## src/rtl/maj_seq_eval_pkg.sv

```systemverilog
// Shared types and constants for the sequential majority-netlist evaluator.
// Operand selects address x0..x6, a constant 0 and the result file r0..r7.
package maj_seq_pkg;

  localparam int N_IN    = 7;
  localparam int N_STEPS = 8;
  localparam int SEL_W   = 4;
  localparam int OP_W    = 5;

  localparam logic [SEL_W-1:0] SEL_X0   = 4'd0;
  localparam logic [SEL_W-1:0] SEL_X1   = 4'd1;
  localparam logic [SEL_W-1:0] SEL_X2   = 4'd2;
  localparam logic [SEL_W-1:0] SEL_X3   = 4'd3;
  localparam logic [SEL_W-1:0] SEL_X4   = 4'd4;
  localparam logic [SEL_W-1:0] SEL_X5   = 4'd5;
  localparam logic [SEL_W-1:0] SEL_X6   = 4'd6;
  localparam logic [SEL_W-1:0] SEL_ZERO = 4'd7;
  localparam logic [SEL_W-1:0] SEL_R0   = 4'd8;

  typedef struct packed {
    logic             inv;
    logic [SEL_W-1:0] sel;
  } operand_t;

  // op2 sits in the most significant bits of the 15-bit step word
  typedef struct packed {
    operand_t op2;
    operand_t op1;
    operand_t op0;
  } step_t;

  typedef enum logic [1:0] {
    IDLE = 2'd0,
    RUN  = 2'd1,
    DONE = 2'd2
  } state_t;

  function automatic logic maj3(input logic a, input logic b, input logic c);
    return (a & b) | (a & c) | (b & c);
  endfunction

endpackage

```

## src/rtl/maj_seq_eval_if.sv

```systemverilog
// Input-vector and result streams of the evaluator, each a valid/ready pair.
interface maj_seq_eval_if;
  import maj_seq_pkg::*;

  logic            in_valid;
  logic            in_ready;
  logic [N_IN-1:0] x;
  logic            out_valid;
  logic            out_ready;
  logic            out;

  modport master (
    output in_valid, x, out_ready,
    input  in_ready, out_valid, out
  );

  modport slave (
    input  in_valid, x, out_ready,
    output in_ready, out_valid, out
  );

endinterface

```

## src/rtl/maj_seq_eval_maj3_unit.sv

```systemverilog
// Shared majority unit: resolves three operand fields against x and the
// result file, applies optional inversion and returns MAJ(a,b,c).
module maj3_unit
  import maj_seq_pkg::*;
(
  input  operand_t             op0,
  input  operand_t             op1,
  input  operand_t             op2,
  input  logic [N_IN-1:0]      x,
  input  logic [N_STEPS-1:0]   r,
  output logic                 y
);

  // Select 7 falls on the zero bit padded above x6
  function automatic logic resolve(input operand_t op,
                                   input logic [N_IN-1:0] xv,
                                   input logic [N_STEPS-1:0] rv);
    logic [N_IN:0] xz;
    logic          v;
    xz = {1'b0, xv};
    if (op.sel[3]) begin
      v = rv[op.sel[2:0]];
    end else begin
      v = xz[op.sel[2:0]];
    end
    return v ^ op.inv;
  endfunction

  // Combinational operand mux plus majority vote
  always_comb begin
    y = maj3(resolve(op0, x, r), resolve(op1, x, r), resolve(op2, x, r));
  end

endmodule

```

## src/rtl/maj_seq_eval.sv

```systemverilog
// Time-multiplexed majority-chain evaluator: program memory, result file and
// IDLE/RUN/DONE controller around one shared maj3_unit.
module maj_seq_eval
  import maj_seq_pkg::*;
(
  input  logic        clk,
  input  logic        rst_n,
  maj_seq_eval_if.slave bus,
  input  logic        cfg_we,
  input  logic [2:0]  cfg_addr,
  input  logic [14:0] cfg_data,
  input  logic        cfg_len_we,
  input  logic [2:0]  cfg_len,
  output logic        cfg_err,
  output logic        busy
);

  state_t             state_r;
  state_t             state_s;
  step_t              prog_r [N_STEPS];
  logic [2:0]         len_r;
  logic [2:0]         k_r;
  logic [N_IN-1:0]    x_r;
  logic [N_STEPS-1:0] res_r;
  logic               out_r;
  logic               in_ready_r;
  logic               out_valid_r;
  logic               busy_r;
  logic               cfg_err_r;
  logic               accept_s;
  logic               last_step_s;
  logic               step_y_s;
  step_t              cur_step_s;

  assign accept_s    = (state_r == IDLE) && bus.in_valid && in_ready_r;
  assign last_step_s = (k_r == len_r);
  assign cur_step_s  = prog_r[k_r];

  maj3_unit u_maj3 (
    .op0 (cur_step_s.op0),
    .op1 (cur_step_s.op1),
    .op2 (cur_step_s.op2),
    .x   (x_r),
    .r   (res_r),
    .y   (step_y_s)
  );

  // Next-state logic for the controller
  always_comb begin
    state_s = state_r;
    case (state_r)
      IDLE: begin
        if (accept_s) begin
          state_s = RUN;
        end else begin
          state_s = IDLE;
        end
      end
      RUN: begin
        if (last_step_s) begin
          state_s = DONE;
        end else begin
          state_s = RUN;
        end
      end
      DONE: begin
        if (bus.out_ready) begin
          state_s = IDLE;
        end else begin
          state_s = DONE;
        end
      end
      default: state_s = IDLE;
    endcase
  end

  // State register and registered handshake/status flags
  always_ff @(posedge clk) begin
    if (!rst_n) begin
      state_r     <= IDLE;
      in_ready_r  <= 1'b1;
      out_valid_r <= 1'b0;
      busy_r      <= 1'b0;
      cfg_err_r   <= 1'b0;
    end else begin
      state_r     <= state_s;
      in_ready_r  <= (state_s == IDLE);
      out_valid_r <= (state_s == DONE);
      busy_r      <= (state_s != IDLE);
      cfg_err_r   <= (cfg_we | cfg_len_we) && (state_r != IDLE);
    end
  end

  // Program memory and length; writes outside IDLE are dropped
  always_ff @(posedge clk) begin
    if (!rst_n) begin
      for (int i = 0; i < N_STEPS; i++) begin
        prog_r[i] <= '0;
      end
      len_r <= 3'd0;
    end else begin
      if (cfg_we && (state_r == IDLE)) begin
        prog_r[cfg_addr] <= step_t'(cfg_data);
      end
      if (cfg_len_we && (state_r == IDLE)) begin
        len_r <= cfg_len;
      end
    end
  end

  // Datapath: input capture, per-step result write and final result latch
  always_ff @(posedge clk) begin
    if (!rst_n) begin
      x_r   <= '0;
      res_r <= '0;
      k_r   <= 3'd0;
      out_r <= 1'b0;
    end else begin
      case (state_r)
        IDLE: begin
          if (accept_s) begin
            x_r   <= bus.x;
            res_r <= '0;
            k_r   <= 3'd0;
          end
        end
        RUN: begin
          res_r[k_r] <= step_y_s;
          k_r        <= k_r + 3'd1;
          if (last_step_s) begin
            out_r <= step_y_s;
          end
        end
        default: begin
        end
      endcase
    end
  end

  assign bus.in_ready  = in_ready_r;
  assign bus.out_valid = out_valid_r;
  assign bus.out       = out_r;
  assign busy          = busy_r;
  assign cfg_err       = cfg_err_r;

endmodule
```

## src/flat_wrapper.sv

```systemverilog
// flat-port wrapper written by rule: the top's interface ports become plain ports
module maj_seq_eval_flat import maj_seq_pkg::*;
  (clk, rst_n, cfg_we, cfg_addr, cfg_data, cfg_len_we, cfg_len, cfg_err, busy, bus_in_valid, bus_x, bus_out_ready, bus_in_ready, bus_out_valid, bus_out);
  maj_seq_eval_if bus_i ();
  input  logic clk;
  input  logic rst_n;
  input  logic cfg_we;
  input  logic [2:0] cfg_addr;
  input  logic [14:0] cfg_data;
  input  logic cfg_len_we;
  input  logic [2:0] cfg_len;
  output logic cfg_err;
  output logic busy;
  input wire logic [$bits(bus_i.in_valid)-1:0] bus_in_valid;
  input wire logic [$bits(bus_i.x)-1:0] bus_x;
  input wire logic [$bits(bus_i.out_ready)-1:0] bus_out_ready;
  output wire logic [$bits(bus_i.in_ready)-1:0] bus_in_ready;
  output wire logic [$bits(bus_i.out_valid)-1:0] bus_out_valid;
  output wire logic [$bits(bus_i.out)-1:0] bus_out;
  assign bus_i.in_valid = bus_in_valid;
  assign bus_i.x = bus_x;
  assign bus_i.out_ready = bus_out_ready;
  assign bus_in_ready = bus_i.in_ready;
  assign bus_out_valid = bus_i.out_valid;
  assign bus_out = bus_i.out;
  maj_seq_eval u_core (.clk(clk), .rst_n(rst_n), .bus(bus_i), .cfg_we(cfg_we), .cfg_addr(cfg_addr), .cfg_data(cfg_data), .cfg_len_we(cfg_len_we), .cfg_len(cfg_len), .cfg_err(cfg_err), .busy(busy));
endmodule
```

## config.mk

```make
export PLATFORM = ihp-sg13g2
export DESIGN_NAME = maj_seq_eval_flat
export DESIGN_NICKNAME = d
export VERILOG_FILES = /design/src/rtl/maj_seq_eval_pkg.sv /design/src/rtl/maj_seq_eval_if.sv /design/src/rtl/maj_seq_eval_maj3_unit.sv /design/src/rtl/maj_seq_eval.sv /design/src/flat_wrapper.sv
export SDC_FILE = /design/constraint.sdc
export NUM_CORES = 1
export LEC_CHECK = 0
export BUFFER_PORTS_ARGS = -buffer_cell sg13g2_buf_2
export CORE_ASPECT_RATIO = 1.2
export CORE_UTILIZATION = 40
export CTS_CLUSTER_DIAMETER = 100
export DETAILED_ROUTE_END_ITERATION = 6
export GPL_ROUTABILITY_DRIVEN = 1
export GPL_TIMING_DRIVEN = 0
export MAX_ROUTING_LAYER = Metal4
export PLACE_DENSITY = 0.63
export SETUP_SLACK_MARGIN = 0.15
export SYNTH_ARGS = -nofsm -noshare
export SYNTH_HDL_FRONTEND = slang
export SYNTH_SLANG_ARGS = --single-unit
```

## constraint.sdc

```tcl
create_clock -name clk -period 2.1 [get_ports clk]
set_input_delay 0.42 -clock clk [delete_from_list [all_inputs] [get_ports clk]]
set_output_delay 0.42 -clock clk [all_outputs]
set_load 0.02 [all_outputs]
```

==> results of run 1 <==
cell type report:
| class | count | area, um2 |
|---|---|---|
| Tie cell | 150 | 1089 |
| Inverter | 17 | 96.16 |
| Fill cell | 2020 | 17820 |
| Buffer | 83 | 918.1 |
| Multi-Input combinational cell | 618 | 6550 |
| Clock buffer | 49 | 1504 |
| Timing Repair Buffer | 84 | 943.5 |
| Clock inverter | 10 | 54.43 |
| Sequential cell | 150 | 7352 |
how the worst min path moves through the flow:
stage | endpoint | from | slack, ns
6_report | u_core.len_r[2]$_SDFFE_PN0P_ | cfg_len[2] | 0.25
5_1_grt | u_core.len_r[1]$_SDFFE_PN0P_ | cfg_len[1] | 0.23
3_3_place_gp | u_core.prog_r[5][12]$_SDFFCE_PN0P_ | u_core.prog_r[5][12]$_SDFFCE_PN0P_ | 0.28
4_1_cts | u_core.len_r[2]$_SDFFE_PN0P_ | cfg_len[2] | 0.22
3_5_place_dp | u_core.prog_r[5][7]$_SDFFCE_PN0P_ | u_core.prog_r[5][7]$_SDFFCE_PN0P_ | 0.29
2_1_floorplan | u_core.prog_r[1][0]$_SDFFCE_PN0P_ | u_core.prog_r[1][0]$_SDFFCE_PN0P_ | 0.27
timing repair:
item | CTS | global route
setup buffers | 7 | 2
pin swaps | 11 | 9
endpoints found under the setup margin | 9 | 9
resized for setup | 52 | 8
worst max-delay path: cells and delay by family, from the launching register on:
| kind | cells | cell delay [ns] |
|---|---|---|
| buf+inv | 5 | 0.42 |
| mux | 4 | 0.66 |
| compound gates | 4 | 0.44 |
| flops | 1 | 0.21 |
| simple gates | 1 | 0.11 |
sequential cells by signal (all words and copies together), names as in the netlist, named ones only:
register / flops
u_core.prog_r: 120
u_core.res_r: 8
u_core.x_r: 7
u_core.k_r: 3
u_core.len_r: 3
u_core.state_r: 2
u_core.bus.in_ready: 1
u_core.bus.out: 1
u_core.busy: 1
u_core.cfg_err: 1
power groups by stage:
stage / Combinational, W / Clock [W] / Sequential [W]
after floorplan: 0.000342 / 0 / 0.00404
after global placement: 0.000464 / 0 / 0.00405
after detailed placement: 0.000493 / 0 / 0.00405
after CTS: 0.000552 / 0.00331 / 0.00402
after global routing: 0.000609 / 0.00346 / 0.00402
final: 0.000563 / 0.00330 / 0.00402
cells in the final DEF (no fill, tap or decap), drive strengths merged:
cell type	netlist	final
a21o	2	2
a21oi	11	11
a221oi	12	12
a22oi	11	11
and2	11	11
and3	1	1
and4	1	1
buf	83	216
dfrbpq	150	150
inv	17	27
mux2	43	43
mux4	29	29
nand2	258	258
nand2b	10	10
nand3	24	24
nand3b	3	3
nand4	3	3
nor2	19	19
nor2b	14	14
nor3	16	16
nor4	3	3
o21ai	134	134
or2	4	4
or3	4	4
tiehi	1	150
xnor2	5	5
layer usage:
layer	GRT usage, %	share of wire, %	vias up
Metal2	23.24	52	3317
Metal3	13.96	42	229
Metal5	-	0	-
Metal4	0.7907	5.7	0
Metal1	-	-	3540
logic make-up (layout without fill, tap and decap cells):
| family | count (synthesis) | after routing | synth area share (%) |
|---|---|---|---|
| flip-flops | 150 | 150 | 49.73 |
| buffers and inverters | 100 | 243 | 6.176 |
| AO/OA/AOI/OAI | 170 | 170 | 11.11 |
| other | 1 | 150 | 0.04912 |
| AND/OR/NAND/NOR | 371 | 371 | 19.68 |
| XOR/XNOR | 5 | 5 | 0.4912 |
| multiplexers | 72 | 72 | 12.76 |
per-stage QoR:
stage | std cells | worst slack (ns) | util (%) | total power, W
finish | 1161 | 0.1459 | 50.95 | 0.007880
global route | 1161 | 0.03261 | 50.95 | 0.008093
CTS | 1159 | 0.1274 | 50.78 | 0.007885
detailed placement | 1093 | -1.094 | 45.26 | 0.004544
global placement | 1039 | 0.1136 | 44.18 | 0.004513
floorplan | 1018 | 0.3993 | - | 0.004385
==> impl_metrics.csv, run 1 <==
group,metric,value,unit
clock_tree,clock_sink_count,150,
worst_setup_path,worst_endpoint_required_time,2.35,ns
timing,final-setup-viol-count,0,
logic_synthesis,ys_warn_count,1,
pwr,irDropWorstVdd,39.42,mV
timing,pins_over_their_fanout_limit,1,
logic_synthesis,yosys.area.top_type_share,49.73,%
clock_tree,post_cts_hold_fix_bufs,0,
worst_setup_path,rrSetupSlack,0.15,ns
routing,avgViaCountPerCell,6.103,
worst_hold_path,whs_path_depth,3,
timing,fmax,511.7,MHz
routing,wl_metal2,18310,um
worst_hold_path,hold_path.class,"in -> reg",
timing,final_max_slew_viol_count,0,
run,max_cap_violations,0,
die,die_w,210.5,um
routing,route.metal3.wl,15010,um
placement,hpwlAfterDp,26580,um
worst_setup_path,worst_stage_delay_on_the_critical_path,0.25,ns
global_route,grt_use_total,12.78,%
layout,finalNetCount,1187,
routing,drt-pass1-iter-count,4,
global_route,wire_length_of_the_first_global_routing_pass,52880,um
die,num_io_pins,39,
timing,finalSetupTns,0,ns
pwr,static-leakage-power,1232,nW
logic_synthesis,post_synth_most_frequent_cells,"nand2_1, dfrbpq_1, o21ai_1",
pwr,p_sw,0.001359,W
routing,routed-wl-metal4,2020,um
timing,hold_slack,0.2452,ns
placement,placed_area,16440,um2
placement,place_congestion,0.5797,
pwr,power.density,425.8,nW/um2
routing,vias,7086,
clock_tree,tritoncts.num_buffers,49,
worst_setup_path,timing.rr.end,"u_core.res_r[2]$_SDFFE_PN0P_",
routing,routed_wire_length,35350,um
global_route,grt_pass1_vias,7173,
clock_tree,cts.root.buffer_cell,"buf_8",
worst_setup_path,crit_top_cell,"buf_16",
logic_synthesis,post-synth-top-count-cell,"nand2_1",
worst_setup_path,crit_type,"reg -> reg",
clock_tree,clock_insertion_delay_at_the_later_pin_of_the_skew_report,0.38,ns
logic_synthesis,yosysSeqAreaShare,49.73,%
logic_synthesis,syn_area_cell,17.00,um2
routing,routed_antenna_nets,0,
logic_synthesis,synth_cell_types,33,
routing,wl_per_cell,30.45,um
routing,remaining_design_rule_violation_count,0,
die,core,36320,um2
logic_synthesis,synth.largest_area_cell,"dfrbpq_1",
worst_setup_path,crit_chain,"buf_16 -> buf_16 -> mux4_1 -> mux2_2 -> buf_8 -> mux2_1 -> mux2_1 -> a22oi_1 -> a21o_2 -> nand4_1 -> a21oi_2 -> buf_8 -> buf_16 -> o21ai_1",
clock_tree,register_clock_pin_slew_on_the_reported_worst_setup_and_hold_paths,0.03,ns
worst_setup_path,worst_setup_path_start_kind,"register",
status,violations_in_the_final_reports,"fanout limit",
pwr,sw_share,17.25,%
timing,slew_headroom,84.25,%
clock_tree,cts_tree,"done",
logic_synthesis,syn_inst,869,
layout,post_route_cells_drive_above_1_share,10.16,%
die,std_cell_rows,55,
logic_synthesis,post_synth_instance_area,14780,um2
worst_setup_path,worstRegToRegCells,14,
pwr,combPwrFrac,7.1,%
pwr,clockPowerShare,41.9,%
global_route,grt-ovfl-total,0,
die,initial_utilization,40.68,%
pwr,power.sequential.fraction,51.0,%
status,outcome,"finished, violations left",
layout,syn_to_final_growth,25.25,%
logic_synthesis,synth_flop_cell,"dfrbpq_1",
timing,worstMarginPinSlew,0.3950,ns
clock_tree,cts_max_level,5,
die,die_area,51680,um2
worst_setup_path,critPathMaxFanout,8,
timing,min_period,1.954,ns
timing,hold_violations,0,
layout,antenna_cells_inserted,0,
worst_setup_path,timing.critical_path.to,"u_core.res_r[2]$_SDFFE_PN0P_",
global_route,grt_max_degree,17,
die,die_height,245.5,um
worst_setup_path,critPathCaptureType,"register",
layout,fin_area,18510,um2
timing,final.period_utilization,93.05,%
worst_setup_path,timing.critical_path.slowest_stage_cell,"mux4_1",
clock_tree,clockBufferDepth,3,
global_route,number_of_antenna_violations_at_the_first_check_in_global_routing,0,
logic_synthesis,synth.area.top_cells,"dfrbpq_1, nand2_1, o21ai_1",
pwr,power.internal,0.006519,W
die,number_of_well_taps,0,
timing,timing.clock.skew,0.01323,ns
timing,grt_setup_unrepaired,"true",
worst_setup_path,cp_data_arrival_time,2.20,ns
placement,numPortBuffers,21,
logic_synthesis,post_synthesis_sequential_element_count,150,
routing,drt_first_iter_violations,418,
No activity file was read; power rests on OpenSTA's default activity.
==> inputs of run 2 (changes only) <==
CORE_ASPECT_RATIO = 1.4   (was 1.2)
==> run 2 against run 1 <==
Compared with the run above: the run still ends with fanout limit unresolved; non-clock buffer count rose by 2; utilization rose by 0.43 points; worst hold slack got worse by 0.015 ns; power barely moved; cell count rose by 0.17%; largest cell class unchanged.
==> impl_metrics.csv, run 2 (synthesized netlist as in run 1, its figures left out) <==
group,metric,value,unit
global_route,grt_max_degree,17,
routing,avgViaCountPerCell,6.126,
routing,drt_first_iter_violations,499,
placement,hpwlAfterDp,26900,um
layout,post_route_cells_drive_above_1_share,9.716,%
die,std_cell_rows,59,
status,outcome,"finished, violations left",
die,core,36080,um2
global_route,grt_use_total,12.82,%
layout,most_common_library_cell_in_the_layout_ignoring_fill_and_taps,"nand2_1",
global_route,number_of_antenna_violations_at_the_first_check_in_global_routing,0,
status,violations_in_the_final_reports,"fanout limit",
worst_setup_path,worst_endpoint_required_time,2.35,ns
clock_tree,cts_tree,"done",
global_route,grt_most_used_layer,"Metal2",
routing,vias,7124,
timing,final_max_slew_viol_count,0,
layout,fin_cells,1163,
timing,slew_headroom,85.76,%
layout,biggestRegsByFlops,"u_core.prog_r (120), u_core.res_r (8), u_core.x_r (7)",
pwr,static-leakage-power,1208,nW
clock_tree,cts.root.buffer_cell,"buf_8",
layout,fin_area,18530,um2
routing,drt-pass1-iter-count,5,
run,max_cap_violations,0,
layout,finalNetCount,1189,
clock_tree,post_cts_hold_fix_bufs,0,
placement,numPortBuffers,21,
die,initial_utilization,40.96,%
layout,syn_to_final_growth,25.43,%
clock_tree,tritoncts.num_buffers,49,
die,die_height,262.4,um
die,die_w,197.4,um
timing,min_period,2.010,ns
global_route,grt_pass1_vias,6975,
timing,hold_violations,0,
layout,largest_register_ff_count,120,
timing,timing.clock.skew,0.007067,ns
clock_tree,cts_max_level,5,
layout,antenna_cells_inserted,0,
worst_setup_path,cp_data_arrival_time,2.26,ns
timing,pins_over_their_fanout_limit,1,
die,number_of_well_taps,0,
routing,wl_per_cell,30.35,um
timing,final-setup-viol-count,0,
placement,place_inst,1093,
worst_setup_path,critPathMaxFanout,7,
global_route,grt_util_metal2,24.93,%
timing,worstMarginPinSlew,0.3571,ns
timing,worst_slack,0.08987,ns
timing,fmax,497.5,MHz
pwr,irDropWorstVdd,25.67,mV
timing,final.period_utilization,95.72,%
placement,dp_slack,-1.139,ns
pwr,power.density,425.5,nW/um2
worst_setup_path,worst_setup_path_start_kind,"register",
worst_hold_path,hold_path.class,"in -> reg",
routing,wl_metal2,19360,um
worst_setup_path,critPathCaptureType,"register",
clock_tree,register_clock_pin_slew_on_the_reported_worst_setup_and_hold_paths,0.03,ns
global_route,grt_util_metal3,13.17,%
clock_tree,clockBufferDepth,3,
routing,route.metal3.wl,14130,um
clock_tree,clock_insertion_delay_at_the_later_pin_of_the_skew_report,0.38,ns
routing,routed-wl-metal4,1809,um
routing,routed_wire_length,35300,um
timing,grt_setup_unrepaired,"true",
placement,place_congestion,0.5584,
placement,placed_area,16440,um2
layout,mostFrequentLayoutCells,"nand2_1, tiehi, dfrbpq_1",
die,num_io_pins,39,
worst_setup_path,crit_type,"reg -> reg",
routing,remaining_design_rule_violation_count,0,
routing,routed_antenna_nets,0,
die,die_area,51810,um2
layout,max_flop_register,"u_core.prog_r",
global_route,grt-ovfl-total,0,
global_route,grt_util_metal4,0.2715,%
clock_tree,clock_sink_count,150,
global_route,wire_length_of_the_first_global_routing_pass,52560,um
[run 2: changes by cell type in the layout (fill, tap and decap cells not counted), sizes merged]
cell,before,now
buf,216,218
[run 2: layout make-up]
class,count,area (um2)
fillers,2043,17540
flip-flops and latches,150,7352
multi-input cells,618,6539
clock buffers,49,1504
tie cells,150,1089
repair buffers,86,961.6
plain buffers,83,939.9
inverters,17,94.35
clock inverters,10,54.43
[run 2: layer usage]
layer / share of wire [%] / vias to the layer above
Metal1: - / 3559
Metal2: 55 / 3327
Metal3: 40 / 238
Metal4: 5.1 / 0
Metal5: 0 / -
[run 2: final timing paths]
check                                          start  slack (ns)  depth (start not counted)                            endpoint
hold reg to reg   u_core.prog_r[4][11]$_SDFFCE_PN0P_        0.29                          2  u_core.prog_r[4][11]$_SDFFCE_PN0P_
setup / recovery                            register        0.09                         14         u_core.bus.out$_SDFFE_PN0P_
hold / removal                            cfg_len[0]        0.23                          3        u_core.len_r[0]$_SDFFE_PN0P_
setup reg to reg                            register        0.09                         14         u_core.bus.out$_SDFFE_PN0P_
[run 2: critical path, stage by stage, from the launching register on]
cell      delay, ns
dfrbpq_2       0.22
buf_16         0.09
buf_16         0.07
mux2_1         0.16
mux4_1         0.26
buf_8          0.12
mux2_1         0.12
mux2_1         0.12
a22oi_1        0.11
a21o_2         0.14
nand4_1        0.14
a21oi_2        0.10
buf_8          0.09
buf_1          0.08
a21oi_2        0.06
[run 2: where the power goes]
group / total [W] / internal [W] / switching [W]
Clock: 0.00330 / 0.00227 / 0.00102
Combinational: 0.000571 / 0.000272 / 0.000299
Sequential: 0.00402 / 0.00398 / 0.0000357
Total: 0.00789 / 0.00652 / 0.00136
[run 2: repair_timing]
| item | in CTS | in global routing |
|---|---|---|
| endpoints found under the setup margin | 9 | 11 |
| gates resized for setup | 48 | 6 |
| pin swaps | 12 | 9 |
| setup buffers | 10 | 1 |
[run 2: per-stage QoR]
step           setup TNS, ns  power, W  utilization (%)  hold WS, ns
2_1_floorplan              0  0.004385                -       0.2718
3_3_place_gp               0  0.004513            44.49       0.2814
3_5_place_dp          -9.913  0.004543            45.57       0.2844
4_1_cts                    0  0.007893            51.22       0.2112
5_1_grt              -0.1444  0.008094            51.38       0.2059
6_report                   0  0.007886            51.38       0.2301
==> inputs of run 3 (changes only) <==
clock period = 2 ns   (was 2.1 ns; I/O delays follow)
==> run 3 against run 2 <==
Compared with the run above: the run ends with fanout limit, setup timing unresolved; utilization barely moved; combinational power rose by 5.1%; fmax barely moved; clock power rose by 5%; flip-flop and latch count did not move; non-clock buffer count did not move; count of clock-buffer cells in the layout did not move; design area barely moved; critical endpoint is now u_core.res_r[3]$_SDFFE_PN0P_; clock skew barely moved; sequential power rose by 5%; register-to-register slack got worse by 0.098 ns; setup slack got worse by 0.098 ns.
==> impl_metrics.csv, run 3 (synthesized netlist as in run 1, its figures left out) <==
group,metric,value,unit
timing,final.period_utilization,100.4,%
pwr,static-leakage-power,1207,nW
global_route,grt-ovfl-total,0,
worst_setup_path,cp_data_arrival_time,2.25,ns
worst_setup_path,crit_type,"reg -> reg",
worst_setup_path,worst_endpoint_required_time,2.24,ns
layout,largest_register_ff_count,120,
worst_hold_path,timing.hold.worst_endpoint,"u_core.len_r[0]$_SDFFE_PN0P_",
timing,timing.clock.skew,0.006871,ns
worst_setup_path,worst_setup_path_start_kind,"register",
worst_setup_path,timing.rr.end,"u_core.res_r[3]$_SDFFE_PN0P_",
layout,antenna_cells_inserted,0,
timing,worst_slack,-0.008481,ns
routing,wl_metal2,19280,um
timing,hold_violations,0,
die,std_cell_rows,59,
global_route,grt_use_total,12.82,%
clock_tree,register_clock_pin_slew_on_the_reported_worst_setup_and_hold_paths,0.03,ns
routing,wl_per_cell,30.41,um
placement,hpwlAfterDp,26900,um
worst_setup_path,worst-path-buf-inv,5,
clock_tree,clockBufferDepth,3,
pwr,irDropWorstVdd,26.91,mV
timing,worstMarginPinSlew,0.3407,ns
routing,routed_antenna_nets,0,
timing,fmax,497.9,MHz
timing,final_max_slew_viol_count,0,
clock_tree,cts.root.buffer_cell,"buf_8",
routing,remaining_design_rule_violation_count,0,
routing,avgViaCountPerCell,6.089,
status,violations_in_the_final_reports,"fanout limit, setup timing",
clock_tree,clock_insertion_delay_at_the_later_pin_of_the_skew_report,0.38,ns
run,max_cap_violations,0,
clock_tree,tritoncts.num_buffers,49,
layout,layout.filler_cells,2041,
global_route,number_of_antenna_violations_at_the_first_check_in_global_routing,0,
die,num_io_pins,39,
die,die_height,262.4,um
routing,route.metal3.wl,14200,um
clock_tree,cts_max_level,5,
routing,routed_wire_length,35370,um
timing,final-setup-viol-count,2,
clock_tree,cts_tree,"done",
worst_setup_path,crit_chain,"buf_16 -> buf_16 -> mux2_1 -> mux4_1 -> buf_8 -> mux2_1 -> mux2_1 -> a22oi_1 -> a21o_2 -> nand4_1 -> a21oi_2 -> buf_8 -> buf_16 -> o21ai_1",
layout,post_route_cells_drive_above_1_share,10.49,%
worst_setup_path,critPathMaxFanout,8,
placement,numPortBuffers,21,
timing,grt_setup_unrepaired,"true",
layout,syn_to_final_growth,25.54,%
timing,slew_headroom,86.41,%
worst_setup_path,critical_path.top_delay_family,"multiplexers",
layout,most_common_library_cell_in_the_layout_ignoring_fill_and_taps,"nand2_1",
worst_hold_path,worst_hold_startpoint,"cfg_len[0]",
worst_hold_path,whs_path_depth,3,
placement,dp_slack,-1.239,ns
worst_setup_path,rrSetupSlack,-0.008,ns
die,die_w,197.4,um
timing,min_period,2.008,ns
worst_setup_path,timing.critical_path.slowest_stage_cell,"mux4_1",
layout,biggestRegsByFlops,"u_core.prog_r (120), u_core.res_r (8), u_core.x_r (7)",
clock_tree,clock_sink_count,150,
routing,vias,7081,
worst_hold_path,hold_path.class,"in -> reg",
routing,routed-wl-metal4,1894,um
pwr,power.density,446.3,nW/um2
status,outcome,"finished, violations left",
layout,finalNetCount,1189,
worst_setup_path,critPathCaptureType,"register",
die,initial_utilization,40.96,%
global_route,grt_pass1_vias,6975,
layout,max_flop_register,"u_core.prog_r",
routing,drt_first_iter_violations,572,
global_route,wire_length_of_the_first_global_routing_pass,52560,um
layout,fin_cells,1163,
worst_setup_path,worst_stage_delay_on_the_critical_path,0.26,ns
placement,place_inst,1093,
layout,mostFrequentLayoutCells,"nand2_1, tiehi, dfrbpq_1",
placement,place_congestion,0.5584,
routing,drt-pass1-iter-count,4,
die,number_of_well_taps,0,
die,die_area,51810,um2
global_route,grt_max_degree,17,
worst_setup_path,worstRegToRegCells,14,
die,core,36080,um2
timing,pins_over_their_fanout_limit,1,
## run 3: cell count changes in the layout (fill, tap and decap cells not counted)
cell	delta
buf_1	-9
buf_2	+9
## run 3: metal layers
metal | vias to the layer above | share of wire (%) | GRT usage, %
Metal5 | - | 0 | -
Metal4 | 0 | 5.4 | 0.2715
Metal3 | 227 | 40 | 13.17
Metal2 | 3295 | 55 | 24.93
Metal1 | 3559 | - | -
## run 3: layout make-up
class                           count  area (um2)  share of cell area (%)
Clock inverter                     10       54.43                  0.2934
Tie cell                          150        1089                   5.869
Buffer                             83       939.9                   5.067
Multi-Input combinational cell    618        6539                   35.25
Clock buffer                       49        1504                   8.108
Inverter                           17       94.35                  0.5086
Timing Repair Buffer               86       978.0                   5.272
Sequential cell                   150        7352                   39.63
## run 3: timing repair
item | CTS | global route
setup buffers | 10 | 1
resized for setup | 48 | 15
setup endpoints to repair | 9 | 62
hold buffers | 0 | 0
pin swaps | 12 | 10
## run 3: report_power, final
| group | internal, W | switching [W] |
|---|---|---|
| registers | 0.00418 | 0.0000375 |
| logic | 0.000286 | 0.000314 |
| clock network | 0.00239 | 0.00108 |
| total | 0.00685 | 0.00143 |
## run 3: through the flow
| step | total power [W] | hold slack (ns) | TNS, ns | util [%] | cell area [um2] |
|---|---|---|---|---|---|
| after global routing | 0.008500 | 0.1859 | -1.044 | 51.42 | 18550 |
| final | 0.008280 | 0.2092 | -0.01341 | 51.42 | 18550 |
| after CTS | 0.008288 | 0.1912 | -0.04527 | 51.22 | 18480 |
| after detailed placement | 0.004770 | 0.2844 | -10.81 | 45.57 | 16440 |
| after global placement | 0.004739 | 0.2814 | 0 | 44.49 | 16050 |
| after floorplan | 0.004605 | 0.2718 | 0 | - | 15860 |
## run 3: worst max path at each step
stage                     slack (ns)     start  depth (start not counted)                            to
final                         -0.008  register                         14  u_core.res_r[3]$_SDFFE_PN0P_
after floorplan                 0.30  register                         12  u_core.res_r[0]$_SDFFE_PN0P_
after detailed placement       -1.24  register                         18  u_core.res_r[7]$_SDFFE_PN0P_
after global routing           -0.14  register                         14  u_core.res_r[3]$_SDFFE_PN0P_
after global placement          0.01  register                         12  u_core.res_r[4]$_SDFFE_PN0P_
after CTS                      -0.02  register                         14  u_core.res_r[3]$_SDFFE_PN0P_
## run 3: tightest hold or removal path: cells and delay by family
family,cells,cell delay (ns)
buffers and inverters,1,0.06
AOI/OAI and AO/OA,1,0.05
and+or+nand+nor,1,0.03
